## config.mk

```make
export PLATFORM = asap7
export DESIGN_NAME = pri_enc_drain
export DESIGN_NICKNAME = d
export VERILOG_FILES = /design/src/rtl/pri_enc_pkg.sv /design/src/rtl/pri_enc_ffs.sv /design/src/rtl/pri_enc_drain.sv
export SDC_FILE = /design/constraint.sdc
export NUM_CORES = 1
export LEC_CHECK = 0
export BUFFER_PORTS_ARGS = -buffer_cell BUFx4_ASAP7_75t_R
export CELL_PAD_IN_SITES_DETAIL_PLACEMENT = 1
export CELL_PAD_IN_SITES_GLOBAL_PLACEMENT = 2
export CORE_AREA = 1 1 7.1 7.9
export CORNER = BC
export DETAILED_ROUTE_END_ITERATION = 8
export DIE_AREA = 0 0 8.1 8.9
export PLACE_DENSITY_LB_ADDON = 0.1
export SLEW_MARGIN = 20
export SYNTH_ARGS = -nofsm -noshare
export SYNTH_HDL_FRONTEND = slang
export SYNTH_SLANG_ARGS = --single-unit
```

## constraint.sdc

```tcl
# times in ps, capacitances in fF
create_clock -name clk_i -period 760 [get_ports clk_i]
set_input_delay 76 -clock clk_i [delete_from_list [all_inputs] [get_ports clk_i]]
set_output_delay 76 -clock clk_i [all_outputs]
set_load 2 [all_outputs]
```

## src/rtl/pri_enc_pkg.sv

```systemverilog
// Shared types and helpers for the sequential priority encoder (pri_enc_drain).
// Round-robin priority is enabled by defining PRI_ENC_RR_EN.
package pri_enc_pkg;

    localparam int MAX_N = 256;

    typedef enum logic {
        IDLE,
        DRAIN
    } state_e;

    // Index width that stays at least one bit wide for degenerate sizes.
    function automatic int idx_width(input int n);
        return (n < 2) ? 1 : $clog2(n);
    endfunction

    function automatic int unsigned popcount(input logic [MAX_N-1:0] v);
        int unsigned c;
        c = 0;
        for (int i = 0; i < MAX_N; i++) begin
            c = c + {31'b0, v[i]};
        end
        return c;
    endfunction

endpackage

```

## src/rtl/pri_enc_ffs.sv

```systemverilog
// Combinational find-first-set over an N-bit vector, scanning upward from start_i
// and wrapping N-1 -> 0.
module pri_enc_ffs
    import pri_enc_pkg::*;
#(
    parameter int N = 8,
    localparam int W = idx_width(N)
) (
    input  logic [N-1:0] vec_i,
    input  logic [W-1:0] start_i,
    output logic [W-1:0] idx_o,
    output logic         found_o
);

    // Walk from lowest to highest priority so the last hit is the winner.
    always_comb begin
        int pos;
        idx_o   = '0;
        found_o = 1'b0;
        pos     = 0;
        for (int i = N - 1; i >= 0; i--) begin
            pos = int'(start_i) + i;
            if (pos >= N) begin
                pos = pos - N;
            end
            if (vec_i[pos]) begin
                idx_o   = W'(pos);
                found_o = 1'b1;
            end
        end
    end

endmodule

```

## src/rtl/pri_enc_drain.sv

```systemverilog
// Sequential priority encoder: captures a request vector and hands out one set
// index per handshake. Define PRI_ENC_RR_EN for round-robin instead of LSB-first.
module pri_enc_drain
    import pri_enc_pkg::*;
#(
    parameter int N = 8,
    localparam int W = idx_width(N)
) (
    input  logic         clk_i,
    input  logic         rst_i,
    input  logic         en_i,
    input  logic [N-1:0] a_i,
    input  logic         a_valid_i,
    output logic         a_ready_o,
    output logic [W-1:0] y_o,
    output logic         y_valid_o,
    input  logic         y_ready_i,
    output logic [W:0]   cnt_o,
    output logic         none_o
);

    state_e       state_q, state_d;
    logic [N-1:0] pend_q, pend_d;
    logic [W:0]   cnt_q, cnt_d;
    logic         none_q, none_d;
    logic [W-1:0] scanStart;
    logic [W-1:0] ffsIdx;
    logic         ffsFound;
    logic         pop;

`ifdef PRI_ENC_RR_EN
    logic [W-1:0] ptr_q, ptr_d;

    assign scanStart = ptr_q;

    // The pointer survives across vectors so service rotates fairly.
    always_comb begin
        ptr_d = ptr_q;
        if (pop) begin
            ptr_d = (ffsIdx == W'(N - 1)) ? '0 : ffsIdx + W'(1);
        end
    end

    always_ff @(posedge clk_i) begin
        if (rst_i) begin
            ptr_q <= '0;
        end else begin
            ptr_q <= ptr_d;
        end
    end
`else
    assign scanStart = '0;
`endif

    pri_enc_ffs #(.N(N)) u_ffs (
        .vec_i   (pend_q),
        .start_i (scanStart),
        .idx_o   (ffsIdx),
        .found_o (ffsFound)
    );

    assign y_o    = ffsIdx;
    assign cnt_o  = cnt_q;
    assign none_o = none_q;

    always_comb begin
        state_d   = state_q;
        pend_d    = pend_q;
        cnt_d     = cnt_q;
        none_d    = 1'b0;
        a_ready_o = 1'b0;
        y_valid_o = 1'b0;
        pop       = 1'b0;
        case (state_q)
            IDLE: begin
                a_ready_o = en_i;
                if (en_i && a_valid_i) begin
                    if (a_i != '0) begin
                        pend_d  = a_i;
                        cnt_d   = (W + 1)'(popcount(MAX_N'(a_i)));
                        state_d = DRAIN;
                    end else begin
                        none_d = 1'b1;
                    end
                end
            end
            DRAIN: begin
                y_valid_o = en_i && ffsFound;
                if (y_valid_o && y_ready_i) begin
                    pop            = 1'b1;
                    pend_d[ffsIdx] = 1'b0;
                    cnt_d          = cnt_q - (W + 1)'(1);
                    if (cnt_q == (W + 1)'(1)) begin
                        state_d = IDLE;
                    end
                end
            end
            default: state_d = IDLE;
        endcase
    end

    always_ff @(posedge clk_i) begin
        if (rst_i) begin
            state_q <= IDLE;
            pend_q  <= '0;
            cnt_q   <= '0;
            none_q  <= 1'b0;
        end else begin
            state_q <= state_d;
            pend_q  <= pend_d;
            cnt_q   <= cnt_d;
            none_q  <= none_d;
        end
    end

endmodule

```

==> results of run 1 <==
## cells by family (layout without fill, tap and decap cells)
logic type      after synthesis  count (layout)  synth area share (%)
fa+ha+maj                     4               4                 5.594
flops                        14              14                 27.97
xor+xnor                      2               2                 2.198
compound gates               43              43                 34.97
simple gates                 31              31                 19.78
buf+inv                      28              51                 9.491
## Yosys cell counts (all sizes together)
master / instances / share of area [%]
AND2: 5 / 3.0
AND3: 5 / 3.0
AND4: 3 / 2.2
AND5: 1 / 0.80
AO21: 10 / 6.0
AO221: 1 / 1.0
AO32: 5 / 4.3
AOI21: 5 / 4.0
AOI211: 4 / 4.8
AOI22: 1 / 1.0
BUF: 3 / 2.0
DFFHQN: 14 / 28
FA: 4 / 5.6
INV: 25 / 7.5
NAND2: 4 / 2.4
NOR2: 6 / 4.0
OA21: 5 / 3.5
OA211: 6 / 4.8
OA22: 1 / 1.0
OAI21: 2 / 1.6
OAI22: 3 / 3.0
OR2: 1 / 0.60
OR3: 4 / 2.4
OR4: 2 / 1.4
XNOR2: 2 / 2.2
## sequential cells by signal, summed over array words and instances (netlist names)
signal,cells
none_o,1
pend_q,8
state_q,1
cnt_o,4
## final timing paths
kind | endpoint | startpoint | cells after the start
min | cnt_o[0]$_SDFFE_PP0P_ | cnt_o[0]$_SDFFE_PP0P_ | 1
max reg2reg | cnt_o[0]$_SDFFE_PP0P_ | state_q$_SDFF_PP0_ | 5
min reg2reg | cnt_o[0]$_SDFFE_PP0P_ | cnt_o[0]$_SDFFE_PP0P_ | 1
max | cnt_o[3]$_SDFFE_PP0P_ | a_i[1] | 12
## layout make-up
| cell class | instances | area [µm²] |
|---|---|---|
| Clock buffer | 4 | 0.3353 |
| Fill cell | 286 | 22.48 |
| Inverter | 25 | 1.094 |
| Multi-Input combinational cell | 80 | 9.127 |
| Sequential cell | 14 | 4.082 |
| Tap cell | 50 | 1.458 |
| Timing Repair Buffer | 22 | 2.245 |
## routing by layer
| layer | vias up | wire length (µm) | GRT usage, % |
|---|---|---|---|
| M1 | 467 | - | - |
| M2 | 635 | 124 | 11.58 |
| M3 | 32 | 174 | 13.75 |
| M4 | 15 | 16 | 1.881 |
| M5 | 0 | 15 | 2.503 |
| M6 | 0 | 0 | 0 |
| M7 | - | 0 | 0 |
## per-stage QoR
step	cells	utilization, %	setup WS (ps)	hold WS (ps)
floorplan	122	-	395.5	40.71
global placement	191	44.11	365.6	42.40
detailed placement	191	44.11	357.4	42.74
CTS	195	44.93	396.0	43.17
global route	195	44.93	384.4	45.19
finish	195	44.93	396.7	42.61
## power groups by stage
stage | clock [mW] | combinational [mW] | sequential (mW)
after floorplan | 0 | 0.0288 | 0.0334
after global placement | 0 | 0.0368 | 0.0343
after detailed placement | 0 | 0.0370 | 0.0343
after CTS | 0.0185 | 0.0371 | 0.0332
after global routing | 0.0190 | 0.0386 | 0.0334
final | 0.0182 | 0.0368 | 0.0332
==> results.json, run 1 <==
{
  "layout-drive-gt1-share_pct": 35.17,
  "cts-root-buf": "BUFx2_ASAP7_75t_R",
  "drt_wl_total_um": 329,
  "drc_errors": 0,
  "swShare_pct": 34.11,
  "max_slew.worst_pin.slew_ps": 89.92,
  "die-area_um2": 72.09,
  "power.switching_mw": 0.03006,
  "initial_utilization_pct": 35.75,
  "cts.repair_timing.setup_buffer_count": 0,
  "timing.setup.tns_ps": 0,
  "timing_hold_violations_final": 0,
  "report.final.slew_viol_count": 0,
  "dr.first_iter.drc_count": 29,
  "pwr-share-comb_pct": 41.7,
  "layout_common_cells": "INVx1_ASAP7_75t_R, BUFx4_ASAP7_75t_R, DFFHQNx1_ASAP7_75t_R, AO21x1_ASAP7_75t_R, OA211x2_ASAP7_75t_R",
  "yosysSeqAreaShare_pct": 27.97,
  "finalPower_mw": 0.08813,
  "largest_fanout_on_the_critical_path": 3,
  "slowest_delay_ps": 51,
  "route.detailed.wl_per_inst_um": 1.687,
  "finalSetupViolations": 0,
  "power.density_nw_per_um2": 4805,
  "cts_max_path_buffers": 2,
  "ioPinCount": 23,
  "cellInternalPower_mw": 0.05805,
  "critical_path.startpoint_type": "input port",
  "outcome": "finished, final reports clean",
  "gr-usage-all-layers_pct": 6.157,
  "synth-seq-cells": 14,
  "ys.warnings.count": 1,
  "cts_inserted_buffers": 3,
  "vias_per_cell": 5.892,
  "dieWidth_um": 8.100,
  "nNetsFinal": 163,
  "dp_hpwl_um": 271.7,
  "grt_pass1_vias": 1216,
  "grt.overflow.total": 0,
  "max-cap-violations": 0,
  "synth_area_um2": 14.60,
  "postPlaceCellArea_um2": 18.01,
  "synth_cell_type_count": 29,
  "total_leakage_power_nw": 10.64,
  "critPathMostFrequentCell": "FAx1_ASAP7_75t_R",
  "worstHoldPathType": "reg -> reg",
  "reg_to_reg_slack_setup_ps": 520,
  "critical_path.top_delay_family": "adder cells",
  "ctsHoldBuffers": 0,
  "vert_die_dim_um": 8.900,
  "diode_count": 0,
  "worst_setup_hold_path_clk_slew_ps": 20,
  "htreeDepth": 1,
  "critPathRequiredTime_ps": 779,
  "seq_power_share_pct": 37.7,
  "critPathArrivalTime_ps": 383,
  "rsz_0062_raised_after_global_routing": "no",
  "clock_latency_ps": 32,
  "cp_cell_sequence": "BUFx4 -> INVx1 -> FAx1 -> FAx1 -> INVx1 -> FAx1 -> INVx1 -> FAx1 -> OR3x1 -> OR3x1 -> AO32x1 -> AOI211x1",
  "ant_nets": 0,
  "clock_sink_count": 14,
  "timing.critical_path.to_type": "flop",
  "vdd_drop_max_uv": 840.1,
  "syn-num-nets": 139,
  "skew_ps": 2.235,
  "io_buffer_count": 22,
  "grt_pass1_wl_um": 557,
  "critPathBufInv": 4,
  "timing_worst_setup_path_type": "in -> reg",
  "synth_cells": 122,
  "placementRows": 25,
  "routed-via-count": 1149,
  "cts_repair_resize_count": 0,
  "final_design_area_no_fill_um2": 18.34,
  "max_freq_mhz": 2753,
  "avgSynthCellArea_um2": 0.1196,
  "gp_congestion": 0.4947,
  "drt_first_pass_iters": 3,
  "grt_max_degree": 16,
  "most_common_cell_after_layout_fill_and_taps_aside": "INVx1_ASAP7_75t_R",
  "tritoncts": "done",
  "power.clock.fraction_pct": 20.6,
  "area_growth_syn_to_layout_pct": 25.67,
  "final_period_minus_worst_setup_slack_ps": 363.3,
  "core_ar_um2": 40.82,
  "slew_headroom_pct": 71.90,
  "min_period_over_period_pct": 47.80,
  "critical_path.slowest_cell": "FAx1_ASAP7_75t_R"
}
Note: power is estimated with default switching activity, not from simulation.
==> run 2: changes to the inputs <==
--- a/config.mk
+++ b/config.mk
@@ -8,10 +8,10 @@
 export BUFFER_PORTS_ARGS = -buffer_cell BUFx4_ASAP7_75t_R
 export CELL_PAD_IN_SITES_DETAIL_PLACEMENT = 1
 export CELL_PAD_IN_SITES_GLOBAL_PLACEMENT = 2
-export CORE_AREA = 1 1 7.1 7.9
+export CORE_AREA = 1 1 7.4 8.2
 export CORNER = BC
 export DETAILED_ROUTE_END_ITERATION = 8
-export DIE_AREA = 0 0 8.1 8.9
+export DIE_AREA = 0 0 8.4 9.2
 export PLACE_DENSITY_LB_ADDON = 0.1
 export SLEW_MARGIN = 20
 export SYNTH_ARGS = -nofsm -noshare
==> constraint.sdc (replaced) <==
# times in ps, capacitances in fF
create_clock -name clk_i -period 340 [get_ports clk_i]
set_input_delay 34 -clock clk_i [delete_from_list [all_inputs] [get_ports clk_i]]
set_output_delay 34 -clock clk_i [all_outputs]
set_load 2 [all_outputs]
==> run 2 against run 1 <==
Net effect: sequential share of layout area decreased by 0.14 points; via count increased by 1.9%; sequential cell count unchanged; count of clock-buffer cells in the layout decreased by 1; die area increased by 7.2%; cell count increased by 1.5%; wire length increased by 2.4%; combinational power increased by 140%; setup slack got worse by 360 ps; clock power increased by 75%.
==> results.json, run 2 (synthesized netlist as in run 1, its figures left out) <==
{
  "tritoncts": "done",
  "ctsHoldBuffers": 0,
  "initial_utilization_pct": 32.63,
  "largest_reg_flops": 8,
  "io_buffer_count": 22,
  "most_common_cell_after_layout_fill_and_taps_aside": "INVx1_ASAP7_75t_R",
  "diode_count": 0,
  "crit_reg_reg_endpoint": "cnt_o[0]$_SDFFE_PP0P_",
  "route.detailed.wl_per_inst_um": 1.702,
  "cts.repair_timing.setup_buffer_count": 0,
  "power.clock.fraction_pct": 16.5,
  "max_freq_mhz": 3284,
  "clock_sink_count": 14,
  "core_ar_um2": 44.73,
  "critPathArrivalTime_ps": 323,
  "area_growth_syn_to_layout_pct": 26.47,
  "ioPinCount": 23,
  "dieWidth_um": 8.400,
  "cts_repair_resize_count": 0,
  "gp_congestion": 0.4862,
  "cts_inserted_buffers": 3,
  "cp-startpoint": "a_i[1]",
  "worst_setup_hold_path_clk_slew_ps": 18,
  "vdd_drop_max_uv": 1330,
  "layout_setup_ws_ps": 35.51,
  "drc_errors": 0,
  "timing.critical_path.to_type": "flop",
  "max_slew.worst_pin.slew_ps": 91.58,
  "min_period_over_period_pct": 89.56,
  "finalSetupViolations": 0,
  "reg_to_reg_slack_setup_ps": 98,
  "clock_latency_ps": 31,
  "cp_cell_sequence": "BUFx4 -> INVx1 -> FAx1 -> FAx1 -> INVx1 -> FAx1 -> INVx1 -> FAx1 -> OR3x1 -> OR3x1 -> AO32x1 -> AOI211x1",
  "placementRows": 26,
  "dp_hpwl_um": 277.2,
  "dr.first_iter.drc_count": 9,
  "holdPathStages": 2,
  "rsz_0062_raised_after_global_routing": "no",
  "cts-root-buf": "BUFx2_ASAP7_75t_R",
  "vert_die_dim_um": 9.200,
  "grt.overflow.total": 0,
  "critical_path.startpoint_type": "input port",
  "cellInternalPower_mw": 0.1268,
  "routed-via-count": 1171,
  "gr-usage-all-layers_pct": 5.789,
  "timing_hold_violations_final": 0,
  "htreeDepth": 1,
  "swShare_pct": 34.42,
  "slew_headroom_pct": 71.38,
  "pwr-share-comb_pct": 45.0,
  "grt_max_degree": 16,
  "largest_fanout_on_the_critical_path": 3,
  "nNetsFinal": 165,
  "layout_common_cells": "INVx1_ASAP7_75t_R, BUFx4_ASAP7_75t_R, DFFHQNx1_ASAP7_75t_R, AO21x1_ASAP7_75t_R, OA211x2_ASAP7_75t_R",
  "grt_pass1_vias": 1233,
  "worstSetupEndpoint": "cnt_o[3]$_SDFFE_PP0P_",
  "cts_max_path_buffers": 2,
  "power.density_nw_per_um2": 10480,
  "outcome": "finished, final reports clean",
  "final_design_area_no_fill_um2": 18.46,
  "timing.rr.start": "state_q$_SDFF_PP0_",
  "largest-register": "pend_q",
  "critPathRequiredTime_ps": 359,
  "critPathMostFrequentCell": "FAx1_ASAP7_75t_R",
  "grt_pass1_wl_um": 556,
  "seq_power_share_pct": 38.5,
  "final.hold.worst_slack_ps": 22.41,
  "pre_cts_slack_ps": -6.887,
  "reg2regPathDepth": 5,
  "drt_wl_total_um": 337,
  "timing_worst_setup_path_type": "in -> reg",
  "final_period_minus_worst_setup_slack_ps": 304.5,
  "layout-drive-gt1-share_pct": 35.62,
  "drt_first_pass_iters": 2,
  "report.final.slew_viol_count": 0,
  "skew_ps": 1.757,
  "critical_path.slowest_cell": "FAx1_ASAP7_75t_R",
  "worstHoldPathType": "in -> reg",
  "slowest_delay_ps": 50,
  "die-area_um2": 77.28,
  "vias_per_cell": 5.914,
  "total_leakage_power_nw": 10.68,
  "power.switching_mw": 0.06656,
  "postPlaceCellArea_um2": 18.24,
  "ant_nets": 0,
  "max-cap-violations": 0
}
==> run 2: changes by cell type in the layout (fill, tap and decap cells not counted) <==
cell                previous run  this run
BUFx4f_ASAP7_75t_R             1         0
BUFx3_ASAP7_75t_R              0         2
==> run 2: through the flow <==
stage | power (mW) | util (%) | instances | setup TNS, ps
2_1_floorplan | 0.1392 | - | 122 | 0
3_3_place_gp | 0.1641 | 40.78 | 195 | -2.021
3_5_place_dp | 0.1644 | 40.78 | 195 | -6.887
4_1_cts | 0.1949 | 41.26 | 198 | 0
5_1_grt | 0.2002 | 41.26 | 198 | 0
6_report | 0.1934 | 41.26 | 198 | 0
==> run 2: final cells by class <==
| type | count | area (µm²) |
|---|---|---|
| Clock buffer | 3 | 0.2187 |
| Fill cell | 321 | 26.27 |
| Inverter | 25 | 1.094 |
| Multi-Input combinational cell | 80 | 9.127 |
| Sequential cell | 14 | 4.082 |
| Tap cell | 52 | 1.516 |
| Timing Repair Buffer | 24 | 2.420 |
==> run 2: per-layer routing <==
metal  wire length, µm  share of wire [%]  vias to the layer above  global-route usage (%)
M7                   0                  0                        -                       0
M6                   0                  0                        0                       0
M5                  13                3.9                        0                   2.182
M4                  23                6.8                       16                   2.036
M3                 177                 53                       49                   12.63
M2                 122                 36                      636                   11.08
M1                   -                  -                      470                       -
==> run 2: worst min-delay path by stage <==
| stage | start | to | slack (ps) |
|---|---|---|---|
| 4_1_cts | rst_i | pend_q[3]$_SDFFE_PP0P_ | 22 |
| 2_1_floorplan | a_i[3] | pend_q[3]$_SDFFE_PP0P_ | 37 |
| 6_report | rst_i | pend_q[3]$_SDFFE_PP0P_ | 22 |
| 3_3_place_gp | cnt_o[0]$_SDFFE_PP0P_ | cnt_o[0]$_SDFFE_PP0P_ | 42 |
| 3_5_place_dp | cnt_o[0]$_SDFFE_PP0P_ | cnt_o[0]$_SDFFE_PP0P_ | 43 |
| 5_1_grt | rst_i | pend_q[3]$_SDFFE_PP0P_ | 22 |
==> run 2: power by group through the flow <==
stage               clock network (mW)  logic [mW]  registers, mW
floorplan                            0      0.0644         0.0748
global placement                     0      0.0875         0.0767
detailed placement                   0      0.0876         0.0768
CTS                             0.0324      0.0879         0.0745
global route                    0.0341      0.0913         0.0748
finish                          0.0319      0.0870         0.0744
==> run 2: worst max-delay path: cells and delay by family <==
| kind | cells | cell delay, ps |
|---|---|---|
| buffers and inverters | 4 | 53 |
| adder cells (fa/ha/maj) | 4 | 145 |
| AO/OA/AOI/OAI | 2 | 36 |
| AND/OR/NAND/NOR | 2 | 55 |
==> run 3: changes to the inputs <==
--- a/config.mk
+++ b/config.mk
@@ -12,7 +12,9 @@
 export CORNER = BC
 export DETAILED_ROUTE_END_ITERATION = 8
 export DIE_AREA = 0 0 8.4 9.2
+export HOLD_SLACK_MARGIN = 15.0
 export PLACE_DENSITY_LB_ADDON = 0.1
+export RECOVER_POWER = 100
 export SLEW_MARGIN = 20
 export SYNTH_ARGS = -nofsm -noshare
 export SYNTH_HDL_FRONTEND = slang
==> run 3 against run 2 <==
Net effect: utilization about the same; die area stayed put; sequential share of layout area hardly changed; critical endpoint unchanged; non-clock buffer count stayed put.
==> results.json, run 3 (synthesized netlist as in run 1, its figures left out) <==
{
  "rsz_0062_raised_after_global_routing": "no",
  "routed-via-count": 1173,
  "gp_congestion": 0.4862,
  "io_buffer_count": 22,
  "dieWidth_um": 8.400,
  "drt_first_pass_iters": 2,
  "dp_hpwl_um": 277.2,
  "route.detailed.wl_per_inst_um": 1.707,
  "most_common_cell_after_layout_fill_and_taps_aside": "INVx1_ASAP7_75t_R",
  "cts_repair_resize_count": 0,
  "vdd_drop_max_uv": 1331,
  "ctsHoldBuffers": 0,
  "placementRows": 26,
  "vias_per_cell": 5.924,
  "dpl.cell_count": 195,
  "timing_hold_violations_final": 0,
  "cp-startpoint": "a_i[1]",
  "dr.first_iter.drc_count": 9,
  "ioPinCount": 23,
  "largest_reg_flops": 8,
  "timing.rr.start": "state_q$_SDFF_PP0_",
  "max_freq_mhz": 3284,
  "largest-register": "pend_q",
  "layout.cells.non_filler": 198,
  "grt_pass1_wl_um": 556,
  "final_period_minus_worst_setup_slack_ps": 304.5,
  "report.final.slew_viol_count": 0,
  "multi_input_area_um2": 9.113,
  "largest_fanout_on_the_critical_path": 3,
  "gr-usage-all-layers_pct": 5.789,
  "cts_max_path_buffers": 2,
  "cts_inserted_buffers": 3,
  "outcome": "finished, final reports clean",
  "grt_max_degree": 16,
  "grt.overflow.total": 0,
  "timing.critical_path.to_type": "flop",
  "drc_errors": 0,
  "layout-drive-gt1-share_pct": 34.93,
  "vert_die_dim_um": 9.200,
  "worst_hold_startpoint": "rst_i",
  "worstHoldPathType": "in -> reg",
  "ant_nets": 0,
  "min_period_over_period_pct": 89.56,
  "skew_ps": 1.780,
  "die-area_um2": 77.28,
  "critPathRequiredTime_ps": 359,
  "htreeDepth": 1,
  "max-cap-violations": 0,
  "critical_path.startpoint_type": "input port",
  "slew_headroom_pct": 71.38,
  "cts-root-buf": "BUFx2_ASAP7_75t_R",
  "final.hold.worst_slack_ps": 22.53,
  "total_leakage_power_nw": 10.64,
  "clock_latency_ps": 31,
  "power.density_nw_per_um2": 10470,
  "pre_cts_slack_ps": -6.887,
  "drt_wl_total_um": 338,
  "max_slew.worst_pin.slew_ps": 91.58,
  "fill_cell_total_of_the_finished_layout": 322,
  "critPathArrivalTime_ps": 323,
  "worst_setup_hold_path_clk_slew_ps": 18,
  "nNetsFinal": 165,
  "diode_count": 0,
  "tritoncts": "done",
  "timing_worst_setup_path_type": "in -> reg",
  "cts.repair_timing.setup_buffer_count": 0,
  "area_growth_syn_to_layout_pct": 26.37,
  "layout_setup_ws_ps": 35.50,
  "initial_utilization_pct": 32.63,
  "clock_sink_count": 14,
  "core_ar_um2": 44.73,
  "grt_pass1_vias": 1233,
  "register_cell_area_after_layout_um2": 4.082,
  "layout_common_cells": "INVx1_ASAP7_75t_R, BUFx4_ASAP7_75t_R, DFFHQNx1_ASAP7_75t_R, AO21x1_ASAP7_75t_R, OA211x2_ASAP7_75t_R",
  "finalSetupViolations": 0
}
[run 3: cell types whose count changed in the layout (fill, tap and decap cells not counted)]
cell                change
AND4x2_ASAP7_75t_R      -1
AND4x1_ASAP7_75t_R      +1
[run 3: stage by stage]
step	cell area (µm²)	util, %	TNS [ps]	total power, mW
global placement	18.24	40.78	-2.021	0.1641
detailed placement	18.24	40.78	-6.887	0.1644
finish	18.44	41.23	0	0.1931
global route	18.44	41.23	0	0.2000
CTS	18.46	41.26	0	0.1949
floorplan	14.59	-	0	0.1392
[run 3: cell type report]
cell class | count | share of cell area, %
Sequential cell | 14 | 22.13
Clock buffer | 3 | 1.186
Timing Repair Buffer | 24 | 13.12
Inverter | 25 | 5.929
Multi-Input combinational cell | 80 | 49.41
Tap cell | 52 | 8.221
[run 3: path summary, 6_finish.rpt]
kind,end,cells after the start,slack (ps)
hold / removal,pend_q[3]$_SDFFE_PP0P_,2,23
hold reg to reg,cnt_o[0]$_SDFFE_PP0P_,1,44
setup / recovery,cnt_o[3]$_SDFFE_PP0P_,12,35
setup reg to reg,cnt_o[0]$_SDFFE_PP0P_,5,98
[run 3: critical path: stages]
cell,delay [ps]
BUFx4_ASAP7_75t_R,16
INVx1_ASAP7_75t_R,10
FAx1_ASAP7_75t_R,50
FAx1_ASAP7_75t_R,41
INVx1_ASAP7_75t_R,14
FAx1_ASAP7_75t_R,14
INVx1_ASAP7_75t_R,13
FAx1_ASAP7_75t_R,40
OR3x1_ASAP7_75t_R,31
OR3x1_ASAP7_75t_R,24
AO32x1_ASAP7_75t_R,25
AOI211x1_ASAP7_75t_R,11
[run 3: where the power goes]
part / leakage (nW) / switching (mW) / total, mW / internal [mW]
logic: 8.23 / 0.0400 / 0.0867 / 0.0467
registers: 2.29 / 0.00655 / 0.0744 / 0.0679
clock network: 0.130 / 0.0199 / 0.0319 / 0.0120
[run 3: metal layers]
metal / global-route usage, % / wire (µm)
M2: 11.08 / 123
M3: 12.63 / 178
M4: 2.036 / 22
M5: 2.182 / 13
M6: 0 / 0
M7: 0 / 0
